--- src/rtl/mem_access_unit_pkg.sv ---
// Shared encodings for the load/store path: access sizes, FSM states and
// the alignment rule used to reject a request before it touches memory.
package mem_access_unit_pkg;

    localparam logic [1:0] SZ_BYTE = 2'b00;
    localparam logic [1:0] SZ_HALF = 2'b01;
    localparam logic [1:0] SZ_WORD = 2'b10;
    localparam logic [1:0] SZ_RSVD = 2'b11;

    typedef enum logic [1:0] {
        ST_IDLE    = 2'd0,
        ST_RD_WAIT = 2'd1,
        ST_WRITE   = 2'd2,
        ST_RESP    = 2'd3
    } mau_state_e;

    // Reserved size counts as an error alongside misalignment.
    function automatic logic access_error(input logic [1:0] size, input logic [1:0] lane);
        logic err;
        case (size)
            SZ_BYTE: err = 1'b0;
            SZ_HALF: err = lane[0];
            SZ_WORD: err = (lane != 2'b00);
            default: err = 1'b1;
        endcase
        return err;
    endfunction

endpackage

--- src/rtl/mem_access_unit_if.sv ---
// Request/response handshake and word-memory bus of the memory access unit.
interface mem_access_unit_if #(
    parameter int ADDR_W = 32
);
    logic              req_valid;
    logic              req_ready;
    logic              req_write;
    logic [1:0]        req_size;
    logic [ADDR_W-1:0] req_addr;
    logic [31:0]       req_wdata;
    logic              resp_valid;
    logic [31:0]       resp_rdata;
    logic              resp_err;
    logic [ADDR_W-1:0] mem_addr;
    logic [31:0]       mem_wdata;
    logic              mem_wr;
    logic [31:0]       mem_rdata;

    modport slave (
        input  req_valid, req_write, req_size, req_addr, req_wdata, mem_rdata,
        output req_ready, resp_valid, resp_rdata, resp_err, mem_addr, mem_wdata, mem_wr
    );

    modport master (
        output req_valid, req_write, req_size, req_addr, req_wdata, mem_rdata,
        input  req_ready, resp_valid, resp_rdata, resp_err, mem_addr, mem_wdata, mem_wr
    );
endinterface

--- src/rtl/mem_access_unit_byte_lane_unit.sv ---
// Little-endian lane select with sign extension for loads, and lane merge
// into the old word for sub-word stores.
module byte_lane_unit
    import mem_access_unit_pkg::*;
(
    input  logic [1:0]  size_i,
    input  logic [1:0]  lane_i,
    input  logic [31:0] rword_i,
    input  logic [31:0] wdata_i,
    output logic [31:0] load_o,
    output logic [31:0] merge_o
);
    logic [7:0]  byte_sel;
    logic [15:0] half_sel;

    always_comb begin
        byte_sel = rword_i[7:0];
        case (lane_i)
            2'd1:    byte_sel = rword_i[15:8];
            2'd2:    byte_sel = rword_i[23:16];
            2'd3:    byte_sel = rword_i[31:24];
            default: byte_sel = rword_i[7:0];
        endcase
        half_sel = lane_i[1] ? rword_i[31:16] : rword_i[15:0];

        load_o  = rword_i;
        merge_o = rword_i;
        case (size_i)
            SZ_BYTE: begin
                load_o = {{24{byte_sel[7]}}, byte_sel};
                case (lane_i)
                    2'd1:    merge_o[15:8]  = wdata_i[7:0];
                    2'd2:    merge_o[23:16] = wdata_i[7:0];
                    2'd3:    merge_o[31:24] = wdata_i[7:0];
                    default: merge_o[7:0]   = wdata_i[7:0];
                endcase
            end
            SZ_HALF: begin
                load_o = {{16{half_sel[15]}}, half_sel};
                if (lane_i[1]) merge_o[31:16] = wdata_i[15:0];
                else           merge_o[15:0]  = wdata_i[15:0];
            end
            SZ_WORD: begin
                load_o  = rword_i;
                merge_o = wdata_i;
            end
            default: ;
        endcase
    end
endmodule

--- src/rtl/mem_access_unit.sv ---
// Load/store sequencer: aligns byte/half/word accesses onto a word memory
// with fixed read latency, doing read-modify-write for sub-word stores.
//   state   | meaning
//   IDLE    | ready for a request
//   RD_WAIT | word address held, waiting MEM_LAT cycles for read data
//   WRITE   | one-cycle word write strobe
//   RESP    | one-cycle completion pulse
module mem_access_unit
    import mem_access_unit_pkg::*;
#(
    parameter int MEM_LAT = 2,
    parameter int ADDR_W  = 32
) (
    input  logic            clk,
    input  logic            reset,
    mem_access_unit_if.slave bus
);
    if (MEM_LAT < 1 || MEM_LAT > 7) begin : g_lat_check
        $error("mem_access_unit: MEM_LAT must be within 1..7");
    end

    localparam logic [2:0] CNT_INIT = 3'(MEM_LAT - 1);

    mau_state_e        state_q;
    logic [2:0]        cnt_q;
    logic [1:0]        lane_q;
    logic [1:0]        size_q;
    logic              write_q;
    logic [31:0]       wdata_q;
    logic              req_ready_q;
    logic              resp_valid_q;
    logic              resp_err_q;
    logic [31:0]       resp_rdata_q;
    logic              mem_wr_q;
    logic [ADDR_W-1:0] mem_addr_q;
    logic [31:0]       mem_wdata_q;

    logic [31:0] load_d;
    logic [31:0] merge_d;
    logic        req_err_d;

    assign req_err_d = access_error(bus.req_size, bus.req_addr[1:0]);

    byte_lane_unit u_lane (
        .size_i  (size_q),
        .lane_i  (lane_q),
        .rword_i (bus.mem_rdata),
        .wdata_i (wdata_q),
        .load_o  (load_d),
        .merge_o (merge_d)
    );

    always_ff @(posedge clk or negedge reset) begin
        if (!reset) begin
            state_q      <= ST_IDLE;
            cnt_q        <= 3'd0;
            lane_q       <= 2'd0;
            size_q       <= SZ_BYTE;
            write_q      <= 1'b0;
            wdata_q      <= 32'd0;
            req_ready_q  <= 1'b0;
            resp_valid_q <= 1'b0;
            resp_err_q   <= 1'b0;
            resp_rdata_q <= 32'd0;
            mem_wr_q     <= 1'b0;
            mem_addr_q   <= '0;
            mem_wdata_q  <= 32'd0;
        end else begin
            case (state_q)
                ST_IDLE: begin
                    req_ready_q <= 1'b1;
                    if (bus.req_valid && req_ready_q) begin
                        req_ready_q <= 1'b0;
                        lane_q      <= bus.req_addr[1:0];
                        size_q      <= bus.req_size;
                        write_q     <= bus.req_write;
                        wdata_q     <= bus.req_wdata;
                        if (req_err_d) begin
                            state_q      <= ST_RESP;
                            resp_valid_q <= 1'b1;
                            resp_err_q   <= 1'b1;
                            resp_rdata_q <= 32'd0;
                        end else begin
                            mem_addr_q <= {bus.req_addr[ADDR_W-1:2], 2'b00};
                            if (bus.req_write && bus.req_size == SZ_WORD) begin
                                state_q     <= ST_WRITE;
                                mem_wr_q    <= 1'b1;
                                mem_wdata_q <= bus.req_wdata;
                            end else begin
                                state_q <= ST_RD_WAIT;
                                cnt_q   <= CNT_INIT;
                            end
                        end
                    end
                end
                ST_RD_WAIT: begin
                    if (cnt_q == 3'd0) begin
                        if (write_q) begin
                            state_q     <= ST_WRITE;
                            mem_wr_q    <= 1'b1;
                            mem_wdata_q <= merge_d;
                        end else begin
                            state_q      <= ST_RESP;
                            resp_valid_q <= 1'b1;
                            resp_err_q   <= 1'b0;
                            resp_rdata_q <= load_d;
                        end
                    end else begin
                        cnt_q <= cnt_q - 3'd1;
                    end
                end
                ST_WRITE: begin
                    state_q      <= ST_RESP;
                    mem_wr_q     <= 1'b0;
                    resp_valid_q <= 1'b1;
                    resp_err_q   <= 1'b0;
                    resp_rdata_q <= 32'd0;
                end
                ST_RESP: begin
                    state_q      <= ST_IDLE;
                    req_ready_q  <= 1'b1;
                    resp_valid_q <= 1'b0;
                    resp_err_q   <= 1'b0;
                    resp_rdata_q <= 32'd0;
                end
                default: state_q <= ST_IDLE;
            endcase
        end
    end

    assign bus.req_ready  = req_ready_q;
    assign bus.resp_valid = resp_valid_q;
    assign bus.resp_err   = resp_err_q;
    assign bus.resp_rdata = resp_rdata_q;
    assign bus.mem_wr     = mem_wr_q;
    assign bus.mem_addr   = mem_addr_q;
    assign bus.mem_wdata  = mem_wdata_q;
endmodule
--- src/flat_wrapper.sv ---
// flat-port wrapper written by rule: the top's interface ports become plain ports
module mem_access_unit_flat import mem_access_unit_pkg::*;
#(
    parameter int MEM_LAT = 2,
    parameter int ADDR_W  = 32
)
  (clk, reset, bus_req_valid, bus_req_write, bus_req_size, bus_req_addr, bus_req_wdata, bus_mem_rdata, bus_req_ready, bus_resp_valid, bus_resp_rdata, bus_resp_err, bus_mem_addr, bus_mem_wdata, bus_mem_wr);
  mem_access_unit_if #(.ADDR_W(ADDR_W)) bus_i ();
  input  logic clk;
  input  logic reset;
  input wire logic [$bits(bus_i.req_valid)-1:0] bus_req_valid;
  input wire logic [$bits(bus_i.req_write)-1:0] bus_req_write;
  input wire logic [$bits(bus_i.req_size)-1:0] bus_req_size;
  input wire logic [$bits(bus_i.req_addr)-1:0] bus_req_addr;
  input wire logic [$bits(bus_i.req_wdata)-1:0] bus_req_wdata;
  input wire logic [$bits(bus_i.mem_rdata)-1:0] bus_mem_rdata;
  output wire logic [$bits(bus_i.req_ready)-1:0] bus_req_ready;
  output wire logic [$bits(bus_i.resp_valid)-1:0] bus_resp_valid;
  output wire logic [$bits(bus_i.resp_rdata)-1:0] bus_resp_rdata;
  output wire logic [$bits(bus_i.resp_err)-1:0] bus_resp_err;
  output wire logic [$bits(bus_i.mem_addr)-1:0] bus_mem_addr;
  output wire logic [$bits(bus_i.mem_wdata)-1:0] bus_mem_wdata;
  output wire logic [$bits(bus_i.mem_wr)-1:0] bus_mem_wr;
  assign bus_i.req_valid = bus_req_valid;
  assign bus_i.req_write = bus_req_write;
  assign bus_i.req_size = bus_req_size;
  assign bus_i.req_addr = bus_req_addr;
  assign bus_i.req_wdata = bus_req_wdata;
  assign bus_i.mem_rdata = bus_mem_rdata;
  assign bus_req_ready = bus_i.req_ready;
  assign bus_resp_valid = bus_i.resp_valid;
  assign bus_resp_rdata = bus_i.resp_rdata;
  assign bus_resp_err = bus_i.resp_err;
  assign bus_mem_addr = bus_i.mem_addr;
  assign bus_mem_wdata = bus_i.mem_wdata;
  assign bus_mem_wr = bus_i.mem_wr;
  mem_access_unit #(.MEM_LAT(MEM_LAT), .ADDR_W(ADDR_W)) u_core (.clk(clk), .reset(reset), .bus(bus_i));
endmodule
--- config.mk ---
export PLATFORM = asap7
export DESIGN_NAME = mem_access_unit_flat
export DESIGN_NICKNAME = d
export VERILOG_FILES = /design/src/rtl/mem_access_unit_pkg.sv /design/src/rtl/mem_access_unit_if.sv /design/src/rtl/mem_access_unit_byte_lane_unit.sv /design/src/rtl/mem_access_unit.sv /design/src/flat_wrapper.sv
export SDC_FILE = /design/constraint.sdc
export NUM_CORES = 1
export LEC_CHECK = 0
export BUFFER_PORTS_ARGS = -buffer_cell BUFx2_ASAP7_75t_R
export CAP_MARGIN = 30
export CORE_MARGIN = 0.5
export CORE_UTILIZATION = 60
export CORNER = TC
export CTS_CLUSTER_SIZE = 25
export DETAILED_ROUTE_END_ITERATION = 10
export PLACE_DENSITY = 0.84
export SETUP_SLACK_MARGIN = 5.0
export SYNTH_ARGS = -nofsm -noshare
export SYNTH_HDL_FRONTEND = slang
export SYNTH_SLANG_ARGS = --single-unit
--- constraint.sdc ---
# times in ps, capacitances in fF
create_clock -name clk -period 586 [get_ports clk]
set_input_delay 117.2 -clock clk [delete_from_list [all_inputs] [get_ports clk]]
set_output_delay 117.2 -clock clk [all_outputs]
set_load 2 [all_outputs]
# Yosys cells after proc, flatten, opt, wreduce, memory -nomap -nowiden

Index checks and enable logic that the tools add are counted.

$add $sub $neg: 1
Equality and inequality tests: 19
Multiplexer cells: 49
Bitwise gates (word level): 1
Reductions and logical operators: 19

Operators by type and width:

| kind               | count |
|---|---|
| $mux 32            | 9 |
| $pmux 32 s3        | 2 |
| $pmux 32 s2        | 2 |
| $mux 16            | 3 |
| $mux 8             | 4 |
| $pmux 8 s3         | 1 |
| $mux 1             | 13 |
| $eq 2x2->1 const B | 6 |
| $mux 3             | 4 |
| $reduce_and 6->1   | 2 |
| $ne 2x1->1 const B | 5 |
| $pmux 1 s3         | 3 |
| $eq 2x1->1 const B | 4 |
| $mux 2             | 4 |
| $ne 2x2->1 const B | 4 |
| $pmux 2 s4         | 1 |
| $logic_not 2->1    | 3 |
| $pmux 3 s2         | 1 |
| $reduce_bool 2->1  | 3 |
| $reduce_and 5->1   | 1 |
| $pmux 1 s4         | 1 |
| $reduce_and 2->1   | 2 |
| $reduce_and 4->1   | 1 |
| $logic_not 3->1    | 1 |
| 8 further kinds    | 9 |

Register bits: 140
Output and inout bits: 100
Word-level logic and storage cells: 102

# Logic depth before layout (Yosys ltp)

Gate-level depths: netlist (run 1).

Word-level depth: 7
Gate-level depth with buffers: 8

# Hierarchy

Synthesis (run 1) repeated with hierarchy kept, for this count alone.

Cells, all modules: 911
Area, all modules: 119.702 µm²

By module, submodules not included:

| module          | instances | cells each | area each (µm²) | seq. area each (µm²) |
|---|---|---|---|---|
| mem_access_unit | 1         | 670        | 96.009          | 53.071 |
| byte_lane_unit  | 1         | 241        | 23.692          | 0.000 |

# Worst setup path before layout (run 1)

Ideal clock, no wire load.

Kind: input to register
Start: input port bus_req_size[0]
End: register u_core.mem_wdata_q[3], in the netlist u_core.bus.mem_wdata[3]
Data arrival time: 290.0 ps
Setup slack: 267.5 ps
Stages: 6
Path buffers: 1
Cells stage by stage: NOR3x1 > OR3x1 > OA211x2 > BUFx3 > OA211x2 > AOI22x1

Word-level cells in the longest chain between the ends: 4

Ends and longest elaborated chain:

| element                                                   | RTL line                                         | RTL |
|---|---|---|
| from (decl)                                               | flat_wrapper.sv:13                               | `input wire logic [$bits(bus_i.req_size)-1:0] bus_req_size;` |
| $eq 2x2->1 (tied with other cells)                        | mem_access_unit_pkg.sv:20, mem_access_unit.sv:85 |  |
| $pmux 1 s3 / $logic_and 1x1->1 (equally long branches)    | mem_access_unit_pkg.sv:20, mem_access_unit.sv:85 |  |
| $ne 2x2->1 (no line) / $ne 2x1->1 (equally long branches) | -                                                |  |
| $reduce_and 6->1 (no line) *                              | -                                                |  |
| to (signal assigned)                                      | mem_access_unit.sv:88                            | `mem_wdata_q <= bus.req_wdata;` |
| to (signal assigned)                                      | mem_access_unit.sv:101                           | `mem_wdata_q <= merge_d;` |
| to (decl)                                                 | mem_access_unit.sv:36                            | `logic [31:0] mem_wdata_q;` |

Every way passes the cells marked *; elsewhere a longest branch is shown, timed or not.
A chain may end at the register's enable or synchronous reset.

# Worst setup path in the final report (run 1)

Start: register u_core.state_q[0]
End: register u_core.mem_wdata_q[28], in the netlist u_core.bus.mem_wdata[28]

Word-level cells in the longest chain between the ends: 3

Ends and longest elaborated chain:

| element                                              | RTL line              | RTL |
|---|---|---|
| from (decl)                                          | mem_access_unit.sv:24 | `mau_state_e state_q;` |
| from (signal assigned)                               | mem_access_unit.sv:55 | `state_q <= ST_IDLE;` |
| from (signal assigned)                               | mem_access_unit.sv:79 | `state_q <= ST_RESP;` |
| from (signal assigned)                               | mem_access_unit.sv:86 | `state_q <= ST_WRITE;` |
| $eq 2x1->1 / $logic_not 2->1 (equally long branches) | mem_access_unit.sv:69 | `case (state_q)` |
| $ne 2x1->1 (no line) (tied with other cells)         | -                     |  |
| $reduce_and 6->1 (no line)                           | -                     |  |

Several ways; a longest one is shown, not always the timed one.

==> qor.yml, run 1 <==
setup.worst_path.start_class: "register"
cpLargestDelayFamily: "compound AO/OA/AOI/OAI gates"
synth_area_leaders: "DFFASRHQNx1 (44%), AO21x1 (9.6%), INVx1 (5.4%)"
dr.first_iter.drc_count: 399
fin_area_um2: 144.2
syn_area_um2: 119.4
fin_crit_ps: 473.3
status: "complete, no violations"
fin_tns_setup_ps: 0
leakagePower_nw: 92.43
grt_first_pass_wirelength_um: 4359
fp.dieW_um: 15.11
synth_comb_area_leader: "compound AO/OA/AOI/OAI gates"
crit_buf_inv: 1
tritoncts: "done"
drc: 0
crit_path_start: "u_core.state_q[0]"
placed_cells: 1261
ir_drop_v: 0.005028
tightest_slew_ps: 210.8
timing.hold.ws_ps: 51.84
finClkSkew_ps: 6.190
die_area_um2: 228.3
seq_area_frac_synth_pct: 44.43
synth_ff_type: "DFFASRHQNx1"
synth_top_area_cell: "DFFASRHQNx1"
drv_slew: 0
period_share_pct: 80.76
max_slew_margin_pct: 34.14
ys_types: 38
synth_compound_area_share_pct: 31.38
rsz0062_at_grt: "no"
synthSimpleGateAreaFrac_pct: 13.77
synth_xor_area_share_pct: 0
cp_slowest_cell: "DFFASRHQNx1"
cts_hold_buffers: 0
fp.coreArea_um2: 197.1
worstSkewPairLatency_ps: 86
gr-total-overflow: 0
synth_cells: 882
synth_top_area_share_pct: 44.43
multiInputGateArea_um2: 53.93
synthArstFlopShare_pct: 100.0
grt_pass1_vias: 8666
crit_chain: "INVx2 -> NAND2x1 -> OA211x2 -> NAND2x2 -> AO32x2"
worst-setup-path-type: "reg2reg"
endpoint_kind: "register"
power_density_nw_per_um2: 13320
area_growth_syn_to_layout_pct: 20.69
reg2regPathDepth: 5
grt_usage_pct: 15.14
ctsHtreeMaxLevel: 4
avgViaCountPerCell: 7.626
diodes: 0
power_mw: 1.921
cts_resized: 0
cts_sinks: 140
ios: 202
drive_above_1_share_pct: 29.86
post-cts-setup-buffers: 0
io_buffers: 199
crit_end: "u_core.bus.mem_wdata[28]"
yosysMostFrequentCell: "INVx1"
reg2reg_slack_ps: 113
yosys_warnings: 1
die_y_um: 15.11
final_cells: 1293
cap_violations: 0
antenna_left: 0
first_pass_iters: 5
clock-root-buffer: "BUFx4"
fillCellCount: 1055
worstReg2RegStart: "u_core.state_q[0]"
synth_fa_ha_area_share_pct: 0
path_clk_slew_ps: 17
cts_buffer_depth: 2
yosys-top-cells-count: "INVx1 (148), DFFASRHQNx1 (140), AO21x1 (131)"
start_util_pct: 60.59
max_freq_mhz: 2113
rows: 52
cpPeakStageDelay_ps: 115
hold_viol_final: 0
gp_congestion: 0.5949
crit_fanout: 34
cts_made_buffers: 17
timing.rr.end: "u_core.bus.mem_wdata[28]"
hp-class: "in2reg"
arrival_ps: 537
grt_max_degree: 79
synth-seq-cells: 140
setup_viol: 0
routed_wl_um: 2843
seq_area_um2: 53.07
place_area_um2: 138.8
num_vias: 9860
required_ps: 650
wire_per_inst_um: 2.199
dp_hpwl_um: 2071
path_depth: 5
synth_area_per_cell_um2: 0.1354
nets: 1278
==> final cells by class <==
class | count | share of cell area (%)
well taps | 104 | 2.104
clock inverters | 13 | 1.224
flip-flops and latches | 140 | 36.82
repair buffers | 209 | 10.97
inverters | 152 | 4.653
clock buffers | 19 | 2.508
tie cells | 142 | 4.309
multi-input cells | 514 | 37.41
==> flip-flops by register name (all words and copies together), names as in the netlist <==
| register | flops |
|---|---|
| u_core.bus.mem_wdata | 32 |
| u_core.bus.resp_rdata | 32 |
| u_core.wdata_q | 32 |
| u_core.bus.mem_addr | 30 |
| u_core.cnt_q | 3 |
| u_core.lane_q | 2 |
| u_core.size_q | 2 |
| u_core.state_q | 2 |
| u_core.bus.mem_wr | 1 |
| u_core.bus.req_ready | 1 |
| u_core.bus.resp_err | 1 |
| u_core.bus.resp_valid | 1 |
| u_core.write_q | 1 |
==> stage by stage <==
| stage | setup WS (ps) | utilization [%] |
|---|---|---|
| finish | 112.7 | 73.13 |
| global route | 97.47 | 73.13 |
| CTS | 118.9 | 73.13 |
| detailed placement | 100.8 | 70.40 |
| global placement | 104.7 | 70.24 |
| floorplan | 267.5 | - |
==> report_power, final <==
group          switching [mW]  internal (mW)  total (mW)
sequential              0.115          0.458       0.573
combinational           0.581          0.498        1.08
clock                   0.128          0.140       0.268
==> worst reg2reg max path: stages, from the launching register on <==
cell and delay (ps):
DFFASRHQNx1 115, INVx2 57, NAND2x1 20, OA211x2 78
NAND2x2 114, AO32x2 69
==> cell families (layout without fill, tap and decap cells) <==
family          Yosys count  in the layout
flops                   140            140
buf+inv                 226            393
compound gates          335            335
simple gates            179            179
other cells               2            142
==> cells in the final DEF (no fill, tap or decap), types with 3 or more instances in the layout <==
master,Yosys,routed
OR5x1,9,9
NAND2x1,23,23
OA22x2,9,9
AOI21x1,9,9
AOI22x1,10,10
OR3x1,20,20
BUFx3,7,7
BUFx10,0,17
NOR2x1,69,69
TIEHIx1,1,140
INVx1,148,148
INVx5,0,5
OAI21x1,16,16
NOR3x1,3,3
INVx6,0,3
BUFx2,65,199
AO32x1,33,33
AO22x2,3,3
OAI22x1,9,9
AND2x2,15,15
OR2x2,5,5
AO21x1,131,131
AO22x1,6,6
INVx2,4,4
AO222x2,8,8
OA21x2,37,37
AO221x1,33,33
DFFASRHQNx1,140,140
AND4x1,14,14
AND3x1,17,17
OA211x2,25,25
==> worst min-delay path by stage <==
stage	start	to	slack, ps	cells past startpoint
3_3_place_gp	u_core.bus.mem_wdata[5]	u_core.bus.mem_wdata[5]	57	1
5_1_grt	bus_req_addr[27]	u_core.bus.mem_addr[27]	47	2
3_5_place_dp	u_core.bus.mem_wdata[7]	u_core.bus.mem_wdata[7]	58	1
6_report	bus_req_addr[28]	u_core.bus.mem_addr[28]	52	2
2_1_floorplan	u_core.bus.mem_wr	u_core.bus.mem_wr	55	1
4_1_cts	bus_req_addr[8]	u_core.bus.mem_addr[8]	50	2
==> routing by layer <==
metal  track usage [%]  vias to the layer above  routed length (um)  part of all wire [%]
M7                   0                        -                   0                     0
M4               3.765                      149                 511                    18
M1                   -                     3535                   -                     -
M5               4.285                        0                 106                   3.7
M2               37.18                     5111                 869                    31
M6                   0                        0                   0                     0
M3               29.49                     1065                1355                    48
No activity file was read; power rests on OpenSTA's default activity.
==> run 2: changes to the inputs <==
Settings changed: ABC_AREA set to 1, CORE_UTILIZATION 60 to 57, PLACE_DENSITY 0.84 to 0.8.
Clock period 586 ps to 460 ps, I/O delays scaled along.
==> qor.yml, run 2 <==
ir_drop_v: 0.006495  # +29%
layout_setup_ws_ps: 63.72  # -49.02 ps
die_area_um2: 262.0  # +15%
num_vias: 10300  # +4.4%
hp-class: "in2async"
reg2regPathDepth: 8  # +3
yosys_warnings: 1  # unchanged
ios: 202  # unchanged
io_buffers: 199  # unchanged
start_util_pct: 57.49  # -3.1 points
drive_above_1_share_pct: 24.65  # -5.2 points
grt_usage_pct: 14.54  # -0.60 points
fp.dieW_um: 16.19  # +7.1%
routed_wl_um: 3094  # +8.8%
power_mw: 2.492  # +30%
tritoncts: "done"
rows: 56  # +7.7%
period_share_pct: 86.15  # +5.4 points
synth_cells: 1023  # +16%
dp_hpwl_um: 2354  # +14%
path_depth: 8  # +3
seq_area_frac_synth_pct: 40.38  # -4.1 points
place_area_um2: 152.4  # +9.8%
cts_made_buffers: 17  # unchanged
timing.hold.ws_ps: 13.66  # -38.17 ps
synth-seq-cells: 140  # unchanged
worstReg2RegStart: "u_core.state_q[1]"
synth_area_leaders: "DFFASRHQNx1 (40%), OAI21x1 (12%), NAND2x1 (10%)"
cap_violations: 0  # unchanged
nets: 1440  # +13%
avgViaCountPerCell: 7.037  # -7.7%
fin_crit_ps: 396.3  # -76.98 ps
cts_buffer_depth: 2  # unchanged
placed_cells: 1431  # +13%
wire_per_inst_um: 2.115  # -3.8%
die_y_um: 16.19  # +7.1%
reg2reg_slack_ps: 64  # -49 ps
synth_top_area_share_pct: 40.38  # -4.1 points
crit_buf_inv: 2  # +1
diodes: 0  # unchanged
grt_first_pass_wirelength_um: 4828  # +11%
most-common-layout-cells: "BUFx2 (198), NAND2x1 (154), INVx1 (144)"
timing.rr.end: "u_core.bus.resp_rdata[21]"
antenna_left: 0  # unchanged
endpoint_kind: "register"
hold_viol_final: 0  # unchanged
cpLargestDelayFamily: "compound AO/OA/AOI/OAI gates"
status: "complete, no violations"
finClkSkew_ps: 7.675  # +1.485 ps
drc: 0  # unchanged
worstSkewPairLatency_ps: 87  # about the same
area_growth_syn_to_layout_pct: 20.47
yosysMostFrequentCell: "NAND2x1"
leakagePower_nw: 105.8  # +15%
ctsHtreeMaxLevel: 4  # unchanged
crit_fanout: 16  # -53%
ys_types: 31  # -18%
pre_cts_ws_ps: 76.35  # -24.49 ps
synth_top_area_cell: "DFFASRHQNx1"
setup_viol: 0  # unchanged
setup.worst_path.start_class: "register"
cpPeakStageDelay_ps: 87  # -28 ps
synth_area_per_cell_um2: 0.1285  # -5.1%
synthArstFlopShare_pct: 100.0  # unchanged
final_common_cell: "BUFx2"
fp.coreArea_um2: 228.6  # +16%
dr.first_iter.drc_count: 159  # -60%
max_freq_mhz: 2523  # +19%
first_pass_iters: 3  # -2
cts_resized: 0  # unchanged
post-cts-setup-buffers: 0  # unchanged
crit_chain: "INVx2 -> NOR2x2 -> OAI21x1 -> NAND2x2 -> AO21x1 -> BUFx6f -> OAI21x1 -> OAI21x1"
arrival_ps: 456  # -81 ps
fin_area_um2: 158.3  # +9.8%
required_ps: 520  # -130 ps
cpMostUsedCell: "OAI21x1"
max_slew_margin_pct: 40.35  # +6.2 points
syn_area_um2: 131.4  # +10%
cts_sinks: 140  # unchanged
cts_hold_buffers: 0  # unchanged
final_cells: 1463  # +13%
clock-root-buffer: "BUFx4"
yosys-top-cells-count: "NAND2x1 (154), INVx1 (144), DFFASRHQNx1 (140)"
final_util_pct: 69.26  # -3.9 points
rsz0062_at_grt: "no"
worst-setup-path-type: "reg2reg"
gp_congestion: 0.5888  # -1.0%
fin_tns_setup_ps: 0  # unchanged
power_density_nw_per_um2: 15740  # +18%
drv_slew: 0  # unchanged
grt_max_degree: 61  # -23%
tightest_slew_ps: 190.9  # -19.89 ps
cp_slowest_cell: "DFFASRHQNx1"
synth_ff_type: "DFFASRHQNx1"
grt_pass1_vias: 9496  # +9.6%
gr-total-overflow: 0  # unchanged
path_clk_slew_ps: 18  # about the same
run 2: cell types whose count changed in the layout (fill, tap and decap cells not counted), sizes merged, moves of 16 or more:
cell / before / now
NAND2: 24 / 156
OAI21: 16 / 131
AO21: 132 / 66
AOI21: 9 / 57
AND3: 19 / 56
AO32: 34 / 0
AO221: 33 / 0
OA211: 25 / 0
NOR2: 69 / 88
AND2: 15 / 31
run 2: area by class of cell:
class                      count  area, um^2
fill                        1290       70.28
multi-input combinational    668       66.51
sequential                   140       53.07
timing repair buffer         220       16.72
inverter                     149       6.605
tie                          142       6.211
clock buffer                  18       3.543
tap                          112       3.266
clock inverter                14       2.406
run 2: power by group:
group / internal (mW) / switching, mW / leakage [nW]
sequential: 0.548 / 0.0889 / 23.3
clock: 0.180 / 0.176 / 7.26
combinational: 0.543 / 0.955 / 75.2
total: 1.27 / 1.22 / 106
run 2: worst max-delay path by stage:
stage,endpoint,start
6_report,u_core.bus.resp_rdata[21],u_core.state_q[1]
3_5_place_dp,u_core.bus.resp_rdata[6],u_core.state_q[1]
5_1_grt,u_core.bus.resp_rdata[26],u_core.state_q[1]
3_3_place_gp,u_core.bus.resp_rdata[21],u_core.state_q[1]
4_1_cts,u_core.bus.resp_rdata[21],u_core.state_q[1]
2_1_floorplan,u_core.bus.resp_rdata[15],u_core.lane_q[1]
run 2: logic make-up after synthesis:
kind of cell           synth area share (%)
flip-flops                            40.38
AO/OA/AOI/OAI                         25.70
other                               0.06656
buffers and inverters                 8.952
AND/OR/NAND/NOR                       24.90
run 2: worst register-to-register path: stages, from the launching register on:
cell and delay, ps:
DFFASRHQNx1 87, INVx2 49, NOR2x2 27, OAI21x1 30, NAND2x2 35, AO21x1 59, BUFx6f 45, OAI21x1 25
OAI21x1 12
run 2: routing by layer:
layer	routed length, um	up-vias	track usage [%]
M5	141	0	4.878
M4	358	164	2.948
M7	0	-	0
M3	1549	782	29.31
M6	0	0	0
M2	1045	5589	34.49
M1	-	3760	-
==> run 3: changes to the inputs <==
Settings changed: CORE_MARGIN 0.5 to unset, CORE_UTILIZATION 57 to 55, PLACE_DENSITY 0.8 to 0.81.
==> qor.yml, run 3 (synthesis gave the netlist of run 2 again) <==
drv_slew: 0  # unchanged
crit_chain: "AND2x2 -> INVx1 -> NOR2x1 -> BUFx6f -> AND3x1 -> AO21x1"
grt_max_degree: 68  # +11%
tritoncts: "done"
fin_tns_setup_ps: 0  # unchanged
cts_sinks: 140  # unchanged
nets: 1440  # unchanged
cap_violations: 0  # unchanged
fp.dieW_um: 17.46  # +7.9%
grt_first_pass_wirelength_um: 4841  # +0.27%
diodes: 0  # unchanged
ios: 202  # unchanged
fin_crit_ps: 416.6  # +20.31 ps
avgViaCountPerCell: 7.032  # about the same
gr-total-overflow: 0  # unchanged
start_util_pct: 56.49  # -1.0 points
cts_resized: 0  # unchanged
drc: 0  # unchanged
endpoint_kind: "register"
required_ps: 526  # +6 ps
area_growth_syn_to_layout_pct: 20.90
crit_fanout: 63  # +47
cpLargestDelayFamily: "simple AND/OR/NAND/NOR gates"
cpPeakStageDelay_ps: 88  # about the same
rows: 56  # unchanged
setup.worst_path.start_class: "register"
max_freq_mhz: 2400  # -4.9%
io_buffers: 199  # unchanged
period_share_pct: 90.56  # +4.4 points
worstSkewPairLatency_ps: 86  # about the same
grt_pass1_vias: 9213  # -3.0%
setup_viol: 0  # unchanged
clock-root-buffer: "BUFx4"
routed_wl_um: 3149  # +1.8%
ctsHtreeMaxLevel: 4  # unchanged
cp_slowest_cell: "DFFASRHQNx1"
leakagePower_nw: 106.0  # +0.15%
crit_buf_inv: 2  # unchanged
most-common-layout-cells: "BUFx2 (198), NAND2x1 (154), INVx1 (144)"
place_area_um2: 152.4  # unchanged
wire_per_inst_um: 2.152  # +1.8%
grt_usage_pct: 12.49  # -2.0 points
cts_made_buffers: 17  # unchanged
rsz0062_at_grt: "no"
worst-setup-path-type: "reg2reg"
power_mw: 2.484  # -0.32%
hp-class: "in2async"
antenna_left: 0  # unchanged
num_vias: 10290  # -0.068%
drive_above_1_share_pct: 24.65  # unchanged
ir_drop_v: 0.005525  # -15%
fp.coreArea_um2: 232.7  # +1.8%
arrival_ps: 482  # +26 ps
path_clk_slew_ps: 18  # about the same
final_common_cell: "BUFx2"
die_area_um2: 304.8  # +16%
power_density_nw_per_um2: 15630  # -0.68%
first_pass_iters: 4  # +1
status: "complete, no violations"
fin_area_um2: 158.9  # +0.36%
cts_hold_buffers: 0  # unchanged
dr.first_iter.drc_count: 138  # -13%
hold_viol_final: 0  # unchanged
finClkSkew_ps: 6.446  # -1.228 ps
die_y_um: 17.46  # +7.9%
cts_buffer_depth: 2  # unchanged
max_slew_margin_pct: 25.73  # -15 points
gp_congestion: 0.6105  # +3.7%
dp_hpwl_um: 2435  # +3.4%
post-cts-setup-buffers: 0  # unchanged
tightest_slew_ps: 237.7  # +46.78 ps
==> run 3: cell count changes in the layout (fill, tap and decap cells not counted), sizes merged <==
cell,change
BUF,-1
CKINVDC,+3
INV,-2
==> run 3: per-stage QoR <==
stage	hold WS (ps)	utilization, %	setup slack, ps	instances
after floorplan	53.56	-	149.5	1163
after global placement	55.99	65.49	69.88	1431
after CTS	28.67	68.29	60.42	1463
after detailed placement	56.74	65.49	60.48	1431
after global routing	23.25	68.29	36.50	1463
final	28.40	68.29	43.40	1463
==> run 3: final timing paths <==
kind / start / end / slack (ps) / depth (start not counted)
worst max-delay path: u_core.state_q[1] / u_core.bus.mem_addr[3] / 43 / 6
worst min-delay path: reset / u_core.bus.resp_rdata[19] / 28 / 1
worst max register to register: u_core.state_q[1] / u_core.bus.mem_addr[3] / 43 / 6
worst min register to register: u_core.cnt_q[2] / u_core.cnt_q[2] / 56 / 1
max in group asynchronous: reset / u_core.wdata_q[24] / 288 / 2
min in group clk: bus_req_wdata[13] / u_core.wdata_q[13] / 28 / 2
==> run 3: layer usage <==
metal  global-route usage [%]  wire (um)
M2                      29.11       1055
M3                      25.15       1552
M4                      3.412        397
M5                      3.663        143
M6                          0          0
M7                          0          0
==> run 3: area by class of cell <==
class,count,area (um^2)
tie,142,6.211
clock buffer,17,3.368
inverter,149,6.605
sequential,140,53.07
fill,1295,73.79
timing repair buffer,220,16.72
multi-input combinational,668,66.51
clock inverter,15,3.149
tap,112,3.266
==> run 3: report_power, final <==
group / switching, mW / leakage [nW] / total (mW) / internal [mW]
registers: 0.0892 / 23.3 / 0.637 / 0.548
logic: 0.950 / 75.3 / 1.49 / 0.539
clock network: 0.181 / 7.32 / 0.357 / 0.176
